### src/rtl/acc_cpu_sequencer_if.sv
// Byte-wide memory handshake between the sequencer (master) and the FPGA-side memory (slave).
interface acc_cpu_sequencer_if;
  logic [7:0] mem_addr;
  logic       mem_rd;
  logic       mem_wr;
  logic [7:0] mem_wdata;
  logic [7:0] mem_rdata;
  logic       mem_ready;

  modport master (
    output mem_addr, mem_rd, mem_wr, mem_wdata,
    input  mem_rdata, mem_ready
  );

  modport slave (
    input  mem_addr, mem_rd, mem_wr, mem_wdata,
    output mem_rdata, mem_ready
  );
endinterface

### src/rtl/acc_cpu_sequencer.sv
// Fetch/decode/execute controller for the 8-bit accumulator CPU: owns PC/AC/MDR/IR/operand,
// feeds the ALU, resolves branches/STORE/HALT and runs the memory handshake.
module acc_cpu_sequencer #(
  parameter logic [7:0] RESET_PC = 8'h00,
  parameter bit         AUTO_RUN = 1'b1
) (
  input  logic                       clk,
  input  logic                       rst_n,
  input  logic                       run,
  acc_cpu_sequencer_if.master        mem,
  input  logic [7:0]                 alu_zout,
  input  logic                       alu_nflg,
  input  logic                       alu_zflg,
  output logic [7:0]                 opcode,
  output logic [7:0]                 value,
  output logic [7:0]                 addr,
  output logic [7:0]                 pc,
  output logic [7:0]                 ac,
  output logic [7:0]                 mdr,
  output logic                       instr_done,
  output logic                       halted
);

  localparam int unsigned W = 8;

  typedef enum logic [2:0] {
    IDLE, FETCH_OP, FETCH_ARG, READ, WRITE, EXEC, HALT
  } state_t;

  state_t         state_q, state_d;
  logic [W-1:0]   pc_q, pc_d, ac_q, ac_d, mdr_q, mdr_d;
  logic [W-1:0]   opcode_q, opcode_d, value_q, value_d;
  logic [W-1:0]   mem_addr_q, mem_addr_d, mem_wdata_q, mem_wdata_d;
  logic           mem_rd_q, mem_rd_d, mem_wr_q, mem_wr_d;
  logic           done_q, done_d, halted_q, halted_d;
  logic           taken;

  function automatic logic is_mem_op(input logic [W-1:0] op);
    return op inside {8'h01, 8'h05, 8'h07, 8'h09, 8'h0A, 8'h0B, 8'h0C, 8'h0D};
  endfunction

  // State register and registered outputs
  always_ff @(posedge clk or negedge rst_n) begin
    if (!rst_n) begin
      state_q     <= IDLE;
      pc_q        <= RESET_PC;
      ac_q        <= '0;
      mdr_q       <= '0;
      opcode_q    <= '0;
      value_q     <= '0;
      mem_addr_q  <= '0;
      mem_wdata_q <= '0;
      mem_rd_q    <= 1'b0;
      mem_wr_q    <= 1'b0;
      done_q      <= 1'b0;
      halted_q    <= 1'b0;
    end else begin
      state_q     <= state_d;
      pc_q        <= pc_d;
      ac_q        <= ac_d;
      mdr_q       <= mdr_d;
      opcode_q    <= opcode_d;
      value_q     <= value_d;
      mem_addr_q  <= mem_addr_d;
      mem_wdata_q <= mem_wdata_d;
      mem_rd_q    <= mem_rd_d;
      mem_wr_q    <= mem_wr_d;
      done_q      <= done_d;
      halted_q    <= halted_d;
    end
  end

  // Next-state, datapath updates and next-cycle memory request
  always_comb begin
    state_d     = state_q;
    pc_d        = pc_q;
    ac_d        = ac_q;
    mdr_d       = mdr_q;
    opcode_d    = opcode_q;
    value_d     = value_q;
    mem_addr_d  = mem_addr_q;
    mem_wdata_d = mem_wdata_q;
    mem_rd_d    = 1'b0;
    mem_wr_d    = 1'b0;
    done_d      = 1'b0;
    halted_d    = 1'b0;
    taken       = 1'b0;

    case (state_q)
      IDLE: if (AUTO_RUN || run) state_d = FETCH_OP;
      FETCH_OP: if (mem.mem_ready) begin
        opcode_d = mem.mem_rdata;
        state_d  = FETCH_ARG;
      end
      FETCH_ARG: if (mem.mem_ready) begin
        value_d = mem.mem_rdata;
        if (is_mem_op(opcode_q))     state_d = READ;
        else if (opcode_q == 8'h03)  state_d = WRITE;
        else if (opcode_q == 8'h04)  state_d = HALT;
        else                         state_d = EXEC;
      end
      READ: if (mem.mem_ready) begin
        mdr_d   = mem.mem_rdata;
        state_d = EXEC;
      end
      WRITE: if (mem.mem_ready) begin
        pc_d    = pc_q + W'(2);
        done_d  = 1'b1;
        state_d = FETCH_OP;
      end
      EXEC: begin
        if (opcode_q inside {8'h01, 8'h02, [8'h05:8'h0F]}) ac_d = alu_zout;
        // Branch ops never write AC, so flags always reflect the settled AC
        case (opcode_q)
          8'h10:   taken = 1'b1;
          8'h11:   taken = alu_nflg;
          8'h12:   taken = !alu_nflg;
          8'h13:   taken = alu_zflg;
          8'h14:   taken = !alu_zflg;
          default: taken = 1'b0;
        endcase
        pc_d    = taken ? value_q : pc_q + W'(2);
        done_d  = 1'b1;
        state_d = FETCH_OP;
      end
      HALT: state_d = HALT;
      default: state_d = IDLE;
    endcase

    // Requests are registered from the state being entered so they line up with it
    case (state_d)
      FETCH_OP: begin
        mem_rd_d   = 1'b1;
        mem_addr_d = pc_d;
      end
      FETCH_ARG: begin
        mem_rd_d   = 1'b1;
        mem_addr_d = pc_d + W'(1);
      end
      READ: begin
        mem_rd_d   = 1'b1;
        mem_addr_d = value_d;
      end
      WRITE: begin
        mem_wr_d    = 1'b1;
        mem_addr_d  = value_d;
        mem_wdata_d = ac_d;
      end
      HALT: halted_d = 1'b1;
      default: ;
    endcase
  end

  assign mem.mem_addr  = mem_addr_q;
  assign mem.mem_rd    = mem_rd_q;
  assign mem.mem_wr    = mem_wr_q;
  assign mem.mem_wdata = mem_wdata_q;
  assign opcode        = opcode_q;
  assign value         = value_q;
  assign addr          = value_q;
  assign pc            = pc_q;
  assign ac            = ac_q;
  assign mdr           = mdr_q;
  assign instr_done    = done_q;
  assign halted        = halted_q;

endmodule

### src/flat_wrapper.sv
// flat-port wrapper written by rule: the top's interface ports become plain ports
module acc_cpu_sequencer_flat 
#(
  parameter logic [7:0] RESET_PC = 8'h00,
  parameter bit         AUTO_RUN = 1'b1
)
  (clk, rst_n, run, alu_zout, alu_nflg, alu_zflg, opcode, value, addr, pc, ac, mdr, instr_done, halted, mem_mem_addr, mem_mem_rd, mem_mem_wr, mem_mem_wdata, mem_mem_rdata, mem_mem_ready);
  acc_cpu_sequencer_if mem_i ();
  input  logic clk;
  input  logic rst_n;
  input  logic run;
  input  logic [7:0] alu_zout;
  input  logic alu_nflg;
  input  logic alu_zflg;
  output logic [7:0] opcode;
  output logic [7:0] value;
  output logic [7:0] addr;
  output logic [7:0] pc;
  output logic [7:0] ac;
  output logic [7:0] mdr;
  output logic instr_done;
  output logic halted;
  output wire logic [$bits(mem_i.mem_addr)-1:0] mem_mem_addr;
  output wire logic [$bits(mem_i.mem_rd)-1:0] mem_mem_rd;
  output wire logic [$bits(mem_i.mem_wr)-1:0] mem_mem_wr;
  output wire logic [$bits(mem_i.mem_wdata)-1:0] mem_mem_wdata;
  input wire logic [$bits(mem_i.mem_rdata)-1:0] mem_mem_rdata;
  input wire logic [$bits(mem_i.mem_ready)-1:0] mem_mem_ready;
  assign mem_mem_addr = mem_i.mem_addr;
  assign mem_mem_rd = mem_i.mem_rd;
  assign mem_mem_wr = mem_i.mem_wr;
  assign mem_mem_wdata = mem_i.mem_wdata;
  assign mem_i.mem_rdata = mem_mem_rdata;
  assign mem_i.mem_ready = mem_mem_ready;
  acc_cpu_sequencer #(.RESET_PC(RESET_PC), .AUTO_RUN(AUTO_RUN)) u_core (.clk(clk), .rst_n(rst_n), .run(run), .mem(mem_i), .alu_zout(alu_zout), .alu_nflg(alu_nflg), .alu_zflg(alu_zflg), .opcode(opcode), .value(value), .addr(addr), .pc(pc), .ac(ac), .mdr(mdr), .instr_done(instr_done), .halted(halted));
endmodule
### config.mk
export PLATFORM = asap7
export DESIGN_NAME = acc_cpu_sequencer_flat
export DESIGN_NICKNAME = d
export VERILOG_FILES = /design/src/rtl/acc_cpu_sequencer_if.sv /design/src/rtl/acc_cpu_sequencer.sv /design/src/flat_wrapper.sv
export SDC_FILE = /design/constraint.sdc
export NUM_CORES = 1
export LEC_CHECK = 0
export ABC_AREA = 1
export BUFFER_PORTS_ARGS = -buffer_cell BUFx2_ASAP7_75t_R
export CORE_MARGIN = 1.2
export CORE_UTILIZATION = 60
export CORNER = WC
export CTS_CLUSTER_SIZE = 16
export DETAILED_ROUTE_END_ITERATION = 16
export GPL_TIMING_DRIVEN = 0
export PLACE_DENSITY_LB_ADDON = 0.1
export SLEW_MARGIN = 20
export SYNTH_ARGS = -nofsm -noshare
export SYNTH_HDL_FRONTEND = slang
export SYNTH_SLANG_ARGS = --single-unit
### constraint.sdc
# times in ps, capacitances in fF
create_clock -name clk -period 1470 [get_ports clk]
set_input_delay 294 -clock clk [delete_from_list [all_inputs] [get_ports clk]]
set_output_delay 294 -clock clk [all_outputs]
set_load 1 [all_outputs]
Yosys cells after proc, flatten, opt, wreduce, memory -nomap -nowiden

Cells that the tools add are included.

Order comparisons: 2
Equality and inequality tests: 27
Multiplexer cells: 23
Reduce and logical (&&, ||, !) cells: 12
Add/sub/neg operators: 2

Operator list:

| cell                  | count |
|---|---|
| $mux W8               | 6 |
| $eq A8 B4 Y1 const B  | 5 |
| $eq A8 B5 Y1 const B  | 5 |
| $eq A8 B3 Y1 const B  | 3 |
| $pmux W8 S3           | 1 |
| $mux W3               | 6 |
| $pmux W3 S6           | 1 |
| $eq A8 B2 Y1 const B  | 2 |
| $pmux W8 S2           | 1 |
| $eq A3 B3 Y1 const B  | 5 |
| $eq A3 B2 Y1 const B  | 4 |
| $add A8 B1 Y8 const B | 1 |
| $add A8 B2 Y8 const B | 1 |
| $eq A8 B1 Y1 const B  | 1 |
| $ge A8 B3 Y1 const B  | 1 |
| $le A8 B4 Y1 const B  | 1 |
| $reduce_bool A8 Y1    | 1 |
| $eq A3 B1 Y1 const B  | 2 |
| $reduce_bool A3 Y1    | 2 |
| $mux W1               | 5 |
| $pmux W1 S5           | 1 |
| $reduce_and A2 Y1     | 2 |
| $reduce_or A2 Y1      | 2 |
| $logic_not A3 Y1      | 1 |
| 5 further kinds       | 6 |

Logic and storage cells: 78
Bits of input ports: 22
Output and inout bits: 68
Flip-flop bits (word level): 63

Logic depth before layout (Yosys ltp)

Gate-level depths: netlist of the first run.

Word-level depth: 9
Depth in mapped cells: 14
Mapped depth without buffers: 13

Least setup slack after synthesis of the first run

No wires, ideal clock.

Path type: input port to flip-flop
Start point: input mem_mem_ready
End point: register u_core.mem_addr_q[2], in the netlist u_core.mem.mem_addr[2]
Required time: 1,433.4 ps
Path slack: 753.1 ps
Path buffers: 3
Library setup time: 36.6 ps
Cell stages on the path: 13
Arrival: 680.3 ps
Cells stage by stage: INVx1 AO21x1 BUFx6f OA21x2 BUFx12f INVx4 AOI21x1 NAND2x2 XOR2x2 BUFx6f OAI21x1 NOR2x1 AOI21x1

Word-level cells in the longest chain between the ends: 5
Elaborated cells on any way between the ends: 17
Those cells by class: add/sub (1); eq/ne (4); mux (10); reduce/logical (2)

Ends and longest elaborated chain:

| element                                                               | line                    | source |
|---|---|---|
| from (decl)                                                           | flat_wrapper.sv:28      | `input wire logic [$bits(mem_i.mem_ready)-1:0] mem_mem_ready;` |
| parallel branches: the longest is 5 deep, another holds $add A8 B1 Y8 | -                       |  |
| to (signal assigned)                                                  | acc_cpu_sequencer.sv:64 | `mem_addr_q <= mem_addr_d;` |
| to (decl)                                                             | acc_cpu_sequencer.sv:33 | `logic [W-1:0] mem_addr_q, mem_addr_d, mem_wdata_q, mem_wdata_d;` |

Several ways; the timed one is not identified.
A chain may end at the register's enable or synchronous reset.

Worst setup path in the final report of the first run

Start point: input mem_mem_ready
End point: register u_core.mem_addr_q[4], in the netlist u_core.mem.mem_addr[4]

Same word-level chain as after synthesis.

==> results_dict.tcl, run 1 <==
set metrics [dict create \
    status "finished clean" \
    powerDensity_nw_per_um2 4222 \
    clkLatencyLatePin_ps 95 \
    n_antenna_cell 0 \
    endpoint_kind "flip-flop" \
    synth_cell_types 31 \
    rsz0062_at_grt "false" \
    drv_cap 0 \
    drt-m2-wl_um 398 \
    synth_seq_cells 63 \
    cts_buffer_depth 2 \
    postCtsHoldBufs 0 \
    register_area_um2 23.88 \
    clock-sinks 63 \
    place_hpwl_um 937 \
    die_area_um2 147.4 \
    fmax_ghz 1.434 \
    synthesis.area_um2 56.92 \
    top_layer_used "M5" \
    synth_seq_area_share_pct 41.96 \
    critPathLaunchType "input pin" \
    r2r-start "u_core.opcode[0]" \
    viasPerCell 6.150 \
    drive_gt1_share_pct 30.49 \
    drt-total-wl_um 1157 \
    worstPathRequired_ps 1531 \
    vdd_drop_max_v 0.001436 \
    worstPathMaxFanout 10 \
    nets 627 \
    place_congestion 0.5995 \
    maxSlewHeadroom_pct 54.85 \
    wl_m3_um 578 \
    wire_per_inst_um 1.701 \
    drc 0 \
    finalSetupViolCount 0 \
    startpoint "mem_mem_ready" \
    core_area_um2 91.34 \
    p_leak_nw 663.9 \
    numCtsBuffers 9 \
    wl_m4_um 129 \
    track_usage_pct 9.664 \
    layout_common_cells "BUFx2 (111), INVx1 (89), NOR2x1 (63), DFFASRHQNx1 (63), TIEHIx1 (63)" \
    grt_pass1_wl_um 1863 \
    slew_viol_final 0 \
    whs_path_depth 1 \
    cts_resized 0 \
    worst_pin_slew_ps 144.5 \
    dp.cells 664 \
    fin_cells 680 \
    multiInputGateArea_um2 26.13 \
    die_h_um 12.14 \
    period_needed_ps 697.4 \
    grt-ovfl-total 0 \
    clk_pin_slew_ps 52 \
    initial_core_util_pct 62.31 \
    setup_tns_ps 0 \
    vias 4182 \
    area_growth_pct 23.16 \
    io_pins 90 \
    row_count 35 \
    grt_pass1_vias 3990 \
    io_buffers 88 \
    cts-root-buf "BUFx2" \
    grt_max_degree 34 \
    hold_class "flip-flop to flip-flop" \
    ff2ff_path_depth 13 \
    layout_worst_path_cycle_share_pct 47.44 \
    n_fill_cell 524 \
    ys_warn_count 1 \
    htree_levels 3 \
    cts_setup_buffers 0 \
    hold_viol 0 \
    synth_cells 442 \
    drt_iter0_drc 75 \
    fin_skew_ps 9.180 \
    layout_commonest_cell "BUFx2" \
    dr.pass1.iters 4 \
    avgSynthCellArea_um2 0.1288 \
    cts_tree "done" \
    hold_path.startpoint "u_core.mem.mem_addr[0]" \
    setup.worst_path.class "input pin to flip-flop" \
    die_w_um 12.14 \
    drtAntennaViolNets 0 \
    cp.arrival_ps 759 \
]
-- worst max-delay path: stages --
cell	delay, ps
BUFx2	33
INVx1	31
AO21x1	37
BUFx6f	33
OA21x2	41
BUFx12f	32
INVx4	13
AOI21x1	35
NAND2x2	24
XOR2x2	83
BUFx6f	52
NOR2x1	24
AOI21x1	22
-- cells in the mapped netlist (all sizes together) --
master	n	share of area (%)
XOR2	7	2.0
AO22	1	0.23
AO221	1	0.26
DFFASRHQN	63	42
TIEHI	1	0.077
NAND2	47	7.9
NAND3	7	2.0
OA21	20	3.6
AO21	37	5.7
NOR2	66	10
AND2	9	1.5
INV	97	7.9
OA211	1	0.20
AND4	2	0.38
AND3	4	0.61
AOI21	24	4.9
OAI21	23	4.7
BUF	24	4.2
NOR3	2	0.56
OR3	6	0.92
-- metrics by stage --
| step | setup slack [ps] | total power [W] | util [%] | hold WS, ps | instance area (um2) |
|---|---|---|---|---|---|
| final | 772.6 | 0.0002959 | 76.74 | 84.97 | 70.10 |
| after global routing | 765.6 | 0.0003087 | 76.74 | 85.68 | 70.10 |
| after CTS | 776.4 | 0.0002968 | 76.74 | 83.66 | 70.10 |
| after detailed placement | 677.3 | 0.0002719 | 75.18 | 84.32 | 68.67 |
| after global placement | 681.4 | 0.0002689 | 74.54 | 81.92 | 68.09 |
| after floorplan | 753.1 | 0.0002301 | - | 78.82 | 59.63 |
-- logic make-up (layout without fill, tap and decap cells) --
group                     after synthesis  in the layout  share of synthesized area [%]
DFF                                    63             63                          41.96
xor gates and xnor gates                7              7                          1.972
and+or+nand+nor                       143            143                          24.33
buffers and inverters                 121            227                          12.06
AOI/OAI and AO/OA                     107            107                          19.60
other                                   1             63                        0.07684
-- worst paths after layout --
path | to | slack, ps
worst max-delay path | u_core.mem.mem_addr[4] | 773
worst min-delay path | u_core.mem.mem_addr[0] | 85
worst max register to register | u_core.mem.mem_addr[4] | 858
worst min register to register | u_core.mem.mem_addr[0] | 85
max in group asynchronous | u_core.mem.mem_wdata[5] | 1132
min in group asynchronous | u_core.pc[5] | 195
-- per-layer routing --
metal	global-route usage (%)	vias up
M7	0	-
M6	0	0
M5	2.812	0
M4	3.344	72
M3	19.89	283
M2	21.19	2223
M1	-	1604
-- cell type report --
type                       instances  area share (%)
tie                               63           3.931
tap                               70           2.912
clock inverter                     4          0.4992
sequential                        63           34.07
multi-input combinational        257           37.27
clock buffer                      12           1.539
inverter                          97           6.385
buffer                            24           3.411
timing repair buffer              90           9.983
-- sequential cells by signal (all words and copies together) (netlist names) --
register,count
u_core.halted,1
u_core.mem.mem_addr,8
u_core.state_q,3
u_core.instr_done,1
u_core.mem.mem_rd,1
u_core.mem.mem_wdata,8
u_core.addr,8
u_core.ac,8
u_core.mdr,8
u_core.pc,8
u_core.opcode,8
u_core.mem.mem_wr,1
-- report_power, final --
part,internal (W),total [W],switching (W)
Clock,0.0000100,0.0000250,0.0000150
Combinational,0.0000835,0.000189,0.000106
Sequential,0.0000671,0.0000814,0.0000142
Power figures use the tool's default switching activity.
==> run 2: changes to the inputs <==
--- a/config.mk
+++ b/config.mk
@@ -8,7 +8,7 @@
 export ABC_AREA = 1
 export BUFFER_PORTS_ARGS = -buffer_cell BUFx2_ASAP7_75t_R
 export CORE_MARGIN = 1.2
-export CORE_UTILIZATION = 60
+export CORE_UTILIZATION = 51
 export CORNER = WC
 export CTS_CLUSTER_SIZE = 16
 export DETAILED_ROUTE_END_ITERATION = 16
==> constraint.sdc (replaced) <==
# times in ps, capacitances in fF
create_clock -name clk -period 627 [get_ports clk]
set_input_delay 125.4 -clock clk [delete_from_list [all_inputs] [get_ports clk]]
set_output_delay 125.4 -clock clk [all_outputs]
set_load 1 [all_outputs]
==> run 2 against run 1 <==
Final cell count grew 1.0%. Non-clock buffer count increased by 2. First-iteration DRC count increased by 11%. Register-to-register slack worse by 840 ps. Clock-buffer cell count down 2. Clock power grew 110%. Utilization is 11 points lower. Largest cell class unchanged. Highest routed layer unchanged.
==> results_dict.tcl, run 2 (synthesis results as in run 1) <==
set metrics [dict create \
    clkLatencyLatePin_ps 95 \
    place_hpwl_um 978.5 \
    cpMaxStageDelayCell "DFFASRHQNx1" \
    hold_slack_ps 32.50 \
    critPathLaunchType "flip-flop" \
    placed_area_um2 68.82 \
    slew_viol_final 0 \
    initial_core_util_pct 52.96 \
    hold_viol 0 \
    dp.cells 670 \
    endpoint_kind "flip-flop" \
    layout_worst_path_cycle_share_pct 96.38 \
    worst_pin_slew_ps 150.4 \
    critPathBufInv 5 \
    ff2ff_path_depth 13 \
    grt_pass1_wl_um 1906 \
    drive_gt1_share_pct 30.61 \
    die_h_um 12.96 \
    wire_per_inst_um 1.744 \
    r2r_slack_ps 23 \
    cts-root-buf "BUFx2" \
    hold_class "input pin to asynchronous set/reset pin" \
    drt_iter0_drc 83 \
    wl_m4_um 131 \
    dr.pass1.iters 4 \
    cts_tree "done" \
    n_antenna_cell 0 \
    nets 629 \
    stdcell_area_um2 70.20 \
    status "finished clean" \
    fin_skew_ps 9.840 \
    period_needed_ps 604.3 \
    layout_common_cells "BUFx2 (112), INVx1 (89), NOR2x1 (63), DFFASRHQNx1 (63), TIEHIx1 (63)" \
    worstPathMaxFanout 10 \
    track_usage_pct 8.895 \
    setup.worst_path.class "flip-flop to flip-flop" \
    core_area_um2 107.5 \
    drc 0 \
    maxSlewHeadroom_pct 53.00 \
    wl_m3_um 607 \
    r2r-start "u_core.state_q[2]" \
    fmax_ghz 1.655 \
    cp.arrival_ps 670 \
    fin_cells 687 \
    viasPerCell 6.045 \
    place_congestion 0.5734 \
    setup_tns_ps 0 \
    worstPathRequired_ps 693 \
    grt-ovfl-total 0 \
    io_pins 90 \
    layout_commonest_cell "BUFx2" \
    area_growth_pct 23.34 \
    row_count 38 \
    critPathTopFamily "buffers and inverters" \
    vias 4153 \
    cts_buffer_depth 2 \
    postCtsHoldBufs 0 \
    vdd_drop_max_v 0.003764 \
    io_buffers 88 \
    drt-m2-wl_um 418 \
    grt_max_degree 23 \
    crit_chain "INVx3 > NAND2x2 > AO21x1 > BUFx6f > OA21x2 > BUFx12f > INVx4 > AOI21x1 > NAND2x2 > XOR2x2 > BUFx6f > NOR2x1 > AOI21x1" \
    clk_pin_slew_ps 53 \
    die_w_um 12.96 \
    finalSetupViolCount 0 \
    numCtsBuffers 9 \
    die_area_um2 168.1 \
    power_w 0.0006891 \
    drv_cap 0 \
    clock-sinks 63 \
    drt-total-wl_um 1198 \
    rsz0062_at_grt "false" \
    htree_levels 3 \
    grt_pass1_vias 4014 \
    powerDensity_nw_per_um2 9816 \
    reg2reg_to "u_core.mem.mem_addr[1]" \
    cp_slowest_stage_delay_ps 113 \
    p_leak_nw 661.5 \
    drtAntennaViolNets 0 \
]
run 2: cell count changes in the layout (fill, tap and decap cells not counted), sizes merged:
cell	before	now
INV	101	102
run 2: through the flow:
step	util, %	worst slack, ps
4_1_cts	65.18	17.96
3_5_place_dp	64.03	-5.035
6_report	65.31	22.73
3_3_place_gp	63.51	0.4461
2_1_floorplan	-	70.86
5_1_grt	65.31	3.655
run 2: layer usage:
layer	vias up	GRT usage (%)	share of wire (%)
M1	1607	-	-
M2	2257	18.77	35
M3	242	18.52	51
M4	47	3.384	11
M5	0	2.896	3.4
M6	0	0	0
M7	-	0	0
run 2: cell type report:
class / count / area (um2)
flip-flops and latches: 63 / 23.88
repair buffers: 92 / 7.115
clock inverters: 5 / 0.4082
fillers: 651 / 37.28
tie cells: 63 / 2.756
plain buffers: 24 / 2.391
multi-input cells: 257 / 26.13
clock buffers: 10 / 0.8311
well taps: 76 / 2.216
inverters: 97 / 4.476
run 2: worst max path at each step:
| stage | from | depth (start not counted) | slack (ps) | endpoint |
|---|---|---|---|---|
| floorplan | u_core.state_q[1] | 13 | 71 | u_core.mem.mem_addr[2] |
| global placement | mem_mem_ready | 13 | 0.4 | u_core.mem.mem_addr[1] |
| detailed placement | mem_mem_ready | 13 | -5 | u_core.mem.mem_addr[1] |
| CTS | u_core.state_q[1] | 12 | 18 | u_core.mem.mem_addr[1] |
| global route | u_core.state_q[2] | 13 | 4 | u_core.mem.mem_addr[1] |
| finish | u_core.state_q[2] | 13 | 23 | u_core.mem.mem_addr[1] |
run 2: power by group:
group / internal, W / switching, W / total, W / leakage [nW]
Sequential: 0.000157 / 0.0000334 / 0.000191 / 143
Clock: 0.0000185 / 0.0000348 / 0.0000533 / 18.2
Combinational: 0.000197 / 0.000248 / 0.000445 / 500
run 2: worst reg2reg max path, stage delays in order, from the launching register on:
cell and delay, ps:
DFFASRHQNx1 113, INVx3 26, NAND2x2 29, AO21x1 36, BUFx6f 32, OA21x2 40
BUFx12f 31, INVx4 18, AOI21x1 38, NAND2x2 27, XOR2x2 85, BUFx6f 55
NOR2x1 23, AOI21x1 22
run 2: timing repair:
item,4_1_cts,5_1_grt
setup endpoints to repair,0,7
setup buffers,0,2
gates resized for setup,0,0
hold endpoints to repair,0,0
==> run 3: changes to the inputs <==
--- a/config.mk
+++ b/config.mk
@@ -5,7 +5,6 @@
 export SDC_FILE = /design/constraint.sdc
 export NUM_CORES = 1
 export LEC_CHECK = 0
-export ABC_AREA = 1
 export BUFFER_PORTS_ARGS = -buffer_cell BUFx2_ASAP7_75t_R
 export CORE_MARGIN = 1.2
 export CORE_UTILIZATION = 51
@@ -14,7 +13,6 @@
 export DETAILED_ROUTE_END_ITERATION = 16
 export GPL_TIMING_DRIVEN = 0
 export PLACE_DENSITY_LB_ADDON = 0.1
-export SLEW_MARGIN = 20
 export SYNTH_ARGS = -nofsm -noshare
 export SYNTH_HDL_FRONTEND = slang
 export SYNTH_SLANG_ARGS = --single-unit
==> run 3 against run 2 <==
Area after synthesis fell by 2.6%. Clock skew is 0.40 ps lower. Flip-flop and latch count did not move. Utilization down 0.43 points. Clock power rose by 23%. Final cell count is 5.2% lower. Register-to-register slack gained 7 ps. Worst setup slack improved by 7.2 ps. Synthesized cell count shrank 7.7%. Via count increased by 3.7%. Sequential power is essentially flat. Critical path depth down 2. Critical path type unchanged. Largest cell class unchanged. Highest routed layer unchanged.
==> results_dict.tcl, run 3 <==
set metrics [dict create \
    status "finished clean" \
    drc 0 \
    cts_buffer_depth 2 \
    ys_warn_count 1 \
    worstPathMaxFanout 10 \
    core_area_um2 106.4 \
    layout_commonest_cell "BUFx2" \
    synth_ff_type "DFFASRHQNx1" \
    dr.pass1.iters 3 \
    crit_chain "INVx2 > OR3x1 > BUFx6f > NOR2x2 > AOI221x1 > INVx2 > AND3x2 > BUFx6f > AND4x1 > AO21x2 > OA31x2" \
    grt-ovfl-total 0 \
    synthesis.area_um2 55.43 \
    critPathLaunchType "flip-flop" \
    stdcell_area_um2 69.02 \
    initial_core_util_pct 52.11 \
    synth_comb_area_leader "compound AO/OA/AOI/OAI gates" \
    track_usage_pct 9.120 \
    synth_top_area_cell "DFFASRHQNx1" \
    synth-simple-area-share_pct 22.01 \
    htree_levels 3 \
    layout_worst_path_cycle_share_pct 95.23 \
    drt-total-wl_um 1215 \
    place_congestion 0.5922 \
    cts_resized 0 \
    layout_common_cells "BUFx2 (110), DFFASRHQNx1 (63), TIEHIx1 (63)" \
    yosys.area.top_type_share_pct 43.08 \
    wire_per_inst_um 1.866 \
    synth_compound_area_share_pct 22.54 \
    clkLatencyLatePin_ps 96 \
    cts_setup_buffers 0 \
    vdd_drop_max_v 0.003356 \
    finalSetupViolCount 0 \
    nets 592 \
    grt_max_degree 32 \
    numCtsBuffers 9 \
    critPathTopFamily "simple AND/OR/NAND/NOR gates" \
    synth_area_leaders "DFFASRHQNx1 (43%), OA21x2 (6.6%), NAND2x1 (6.0%), INVx1 (4.8%), AO21x1 (4.7%)" \
    area_growth_pct 24.51 \
    worst_pin_slew_ps 126.9 \
    die_area_um2 164.5 \
    drt_iter0_drc 170 \
    synth_cell_types 47 \
    synthArstFlopShare_pct 100.0 \
    synth_fa_ha_area_share_pct 0.2367 \
    synth_seq_area_share_pct 43.08 \
    grt_pass1_vias 3979 \
    rsz0062_at_grt "false" \
    period_needed_ps 597.1 \
    placed_area_um2 67.36 \
    drive_gt1_share_pct 42.26 \
    fin_skew_ps 9.436 \
    avgSynthCellArea_um2 0.1359 \
    powerDensity_nw_per_um2 9185 \
    synth_cells 408 \
    hold_class "input pin to asynchronous set/reset pin" \
    synth_seq_cells 63 \
    slew_viol_final 0 \
    fmax_ghz 1.675 \
    setup.worst_path.class "flip-flop to flip-flop" \
    io_pins 90 \
    cpMaxStageDelayCell "DFFASRHQNx1" \
    postCtsHoldBufs 0 \
    endpoint_kind "flip-flop" \
    cts-root-buf "BUFx2" \
    grt_pass1_wl_um 1916 \
    drv_cap 0 \
    synth_commonest_cells "DFFASRHQNx1 (63), INVx1 (61), NAND2x1 (38), OA21x2 (36), AO21x1 (30)" \
    cts_tree "done" \
    cp.arrival_ps 665 \
    critPathBufInv 4 \
    hold_viol 0 \
    worstPathRequired_ps 694 \
    vias 4308 \
    setup_tns_ps 0 \
    synth_xor_area_share_pct 0.8680 \
    maxSlewHeadroom_pct 60.34 \
    row_count 38 \
    n_antenna_cell 0 \
    p_leak_nw 685.6 \
    die_h_um 12.83 \
    drtAntennaViolNets 0 \
    cp_slowest_stage_delay_ps 128 \
    yosysMostFrequentCell "DFFASRHQNx1" \
    viasPerCell 6.618 \
    place_hpwl_um 982.7 \
    clk_pin_slew_ps 53 \
    io_buffers 87 \
    clock-sinks 63 \
    die_w_um 12.83 \
]
[run 3: cell types whose count changed after synthesis, sizes merged, moves of 10 or more]
cell / before / now
AND2: 9 / 25
NOR2: 66 / 9
OA21: 20 / 36
INV: 97 / 78
AOI21: 24 / 2
OAI21: 23 / 2
OR3: 6 / 22
AND3: 4 / 14
[run 3: cell type report]
| type | count | area [um2] |
|---|---|---|
| tap | 76 | 2.216 |
| sequential | 63 | 23.88 |
| clock inverter | 3 | 0.2770 |
| multi-input combinational | 241 | 25.31 |
| inverter | 78 | 3.849 |
| fill | 588 | 37.35 |
| timing repair buffer | 89 | 6.998 |
| buffer | 25 | 2.347 |
| tie | 63 | 2.756 |
| clock buffer | 13 | 1.385 |
[run 3: metal layers]
metal | wire (um) | up-vias | GRT usage (%)
M4 | 127 | 59 | 2.226
M1 | - | 1610 | -
M6 | 0 | 0 | 0
M3 | 599 | 292 | 18.09
M2 | 430 | 2347 | 20.48
M5 | 57 | 0 | 3.939
M7 | 0 | - | 0
[run 3: cell families after synthesis]
family | after synthesis
simple gates | 131
compound gates | 106
buf+inv | 103
flops | 63
xor+xnor | 3
fa+ha+maj | 1
other cells | 1
[run 3: final timing paths]
check / start / endpoint / slack (ps) / cells after the start
setup reg to reg: u_core.state_q[0] / u_core.mem.mem_addr[2] / 30 / 11
min in group clk: alu_zout[1] / u_core.ac[1] / 58 / 2
setup / recovery: u_core.state_q[0] / u_core.mem.mem_addr[2] / 30 / 11
max in group asynchronous: rst_n / u_core.state_q[1] / 532 / 2
hold / removal: rst_n / u_core.mem.mem_addr[7] / 11 / 1
hold reg to reg: u_core.mdr[5] / u_core.mdr[5] / 102 / 2
[run 3: where the power goes]
group	internal [W]	switching [W]
Combinational	0.000192	0.000187
Sequential	0.000156	0.0000325
Clock	0.0000312	0.0000342
[run 3: through the flow]
stage          total power, W  util, %  setup WS (ps)  hold WS (ps)  instances
2_1_floorplan       0.0004788        -          66.48         97.15        470
3_3_place_gp        0.0005666    62.71          41.33         102.9        633
3_5_place_dp        0.0005713    63.32          37.64         102.7        635
4_1_cts             0.0006360    64.88          34.20         9.730        651
5_1_grt             0.0006603    64.88          15.84         2.143        651
6_report            0.0006340    64.88          29.88         11.45        651
[run 3: worst register-to-register path: cells and delay by family (launching register included)]
kind,cells,stage delay [ps]
buf+inv,4,159
compound gates,3,104
simple gates,4,179
flops,1,128
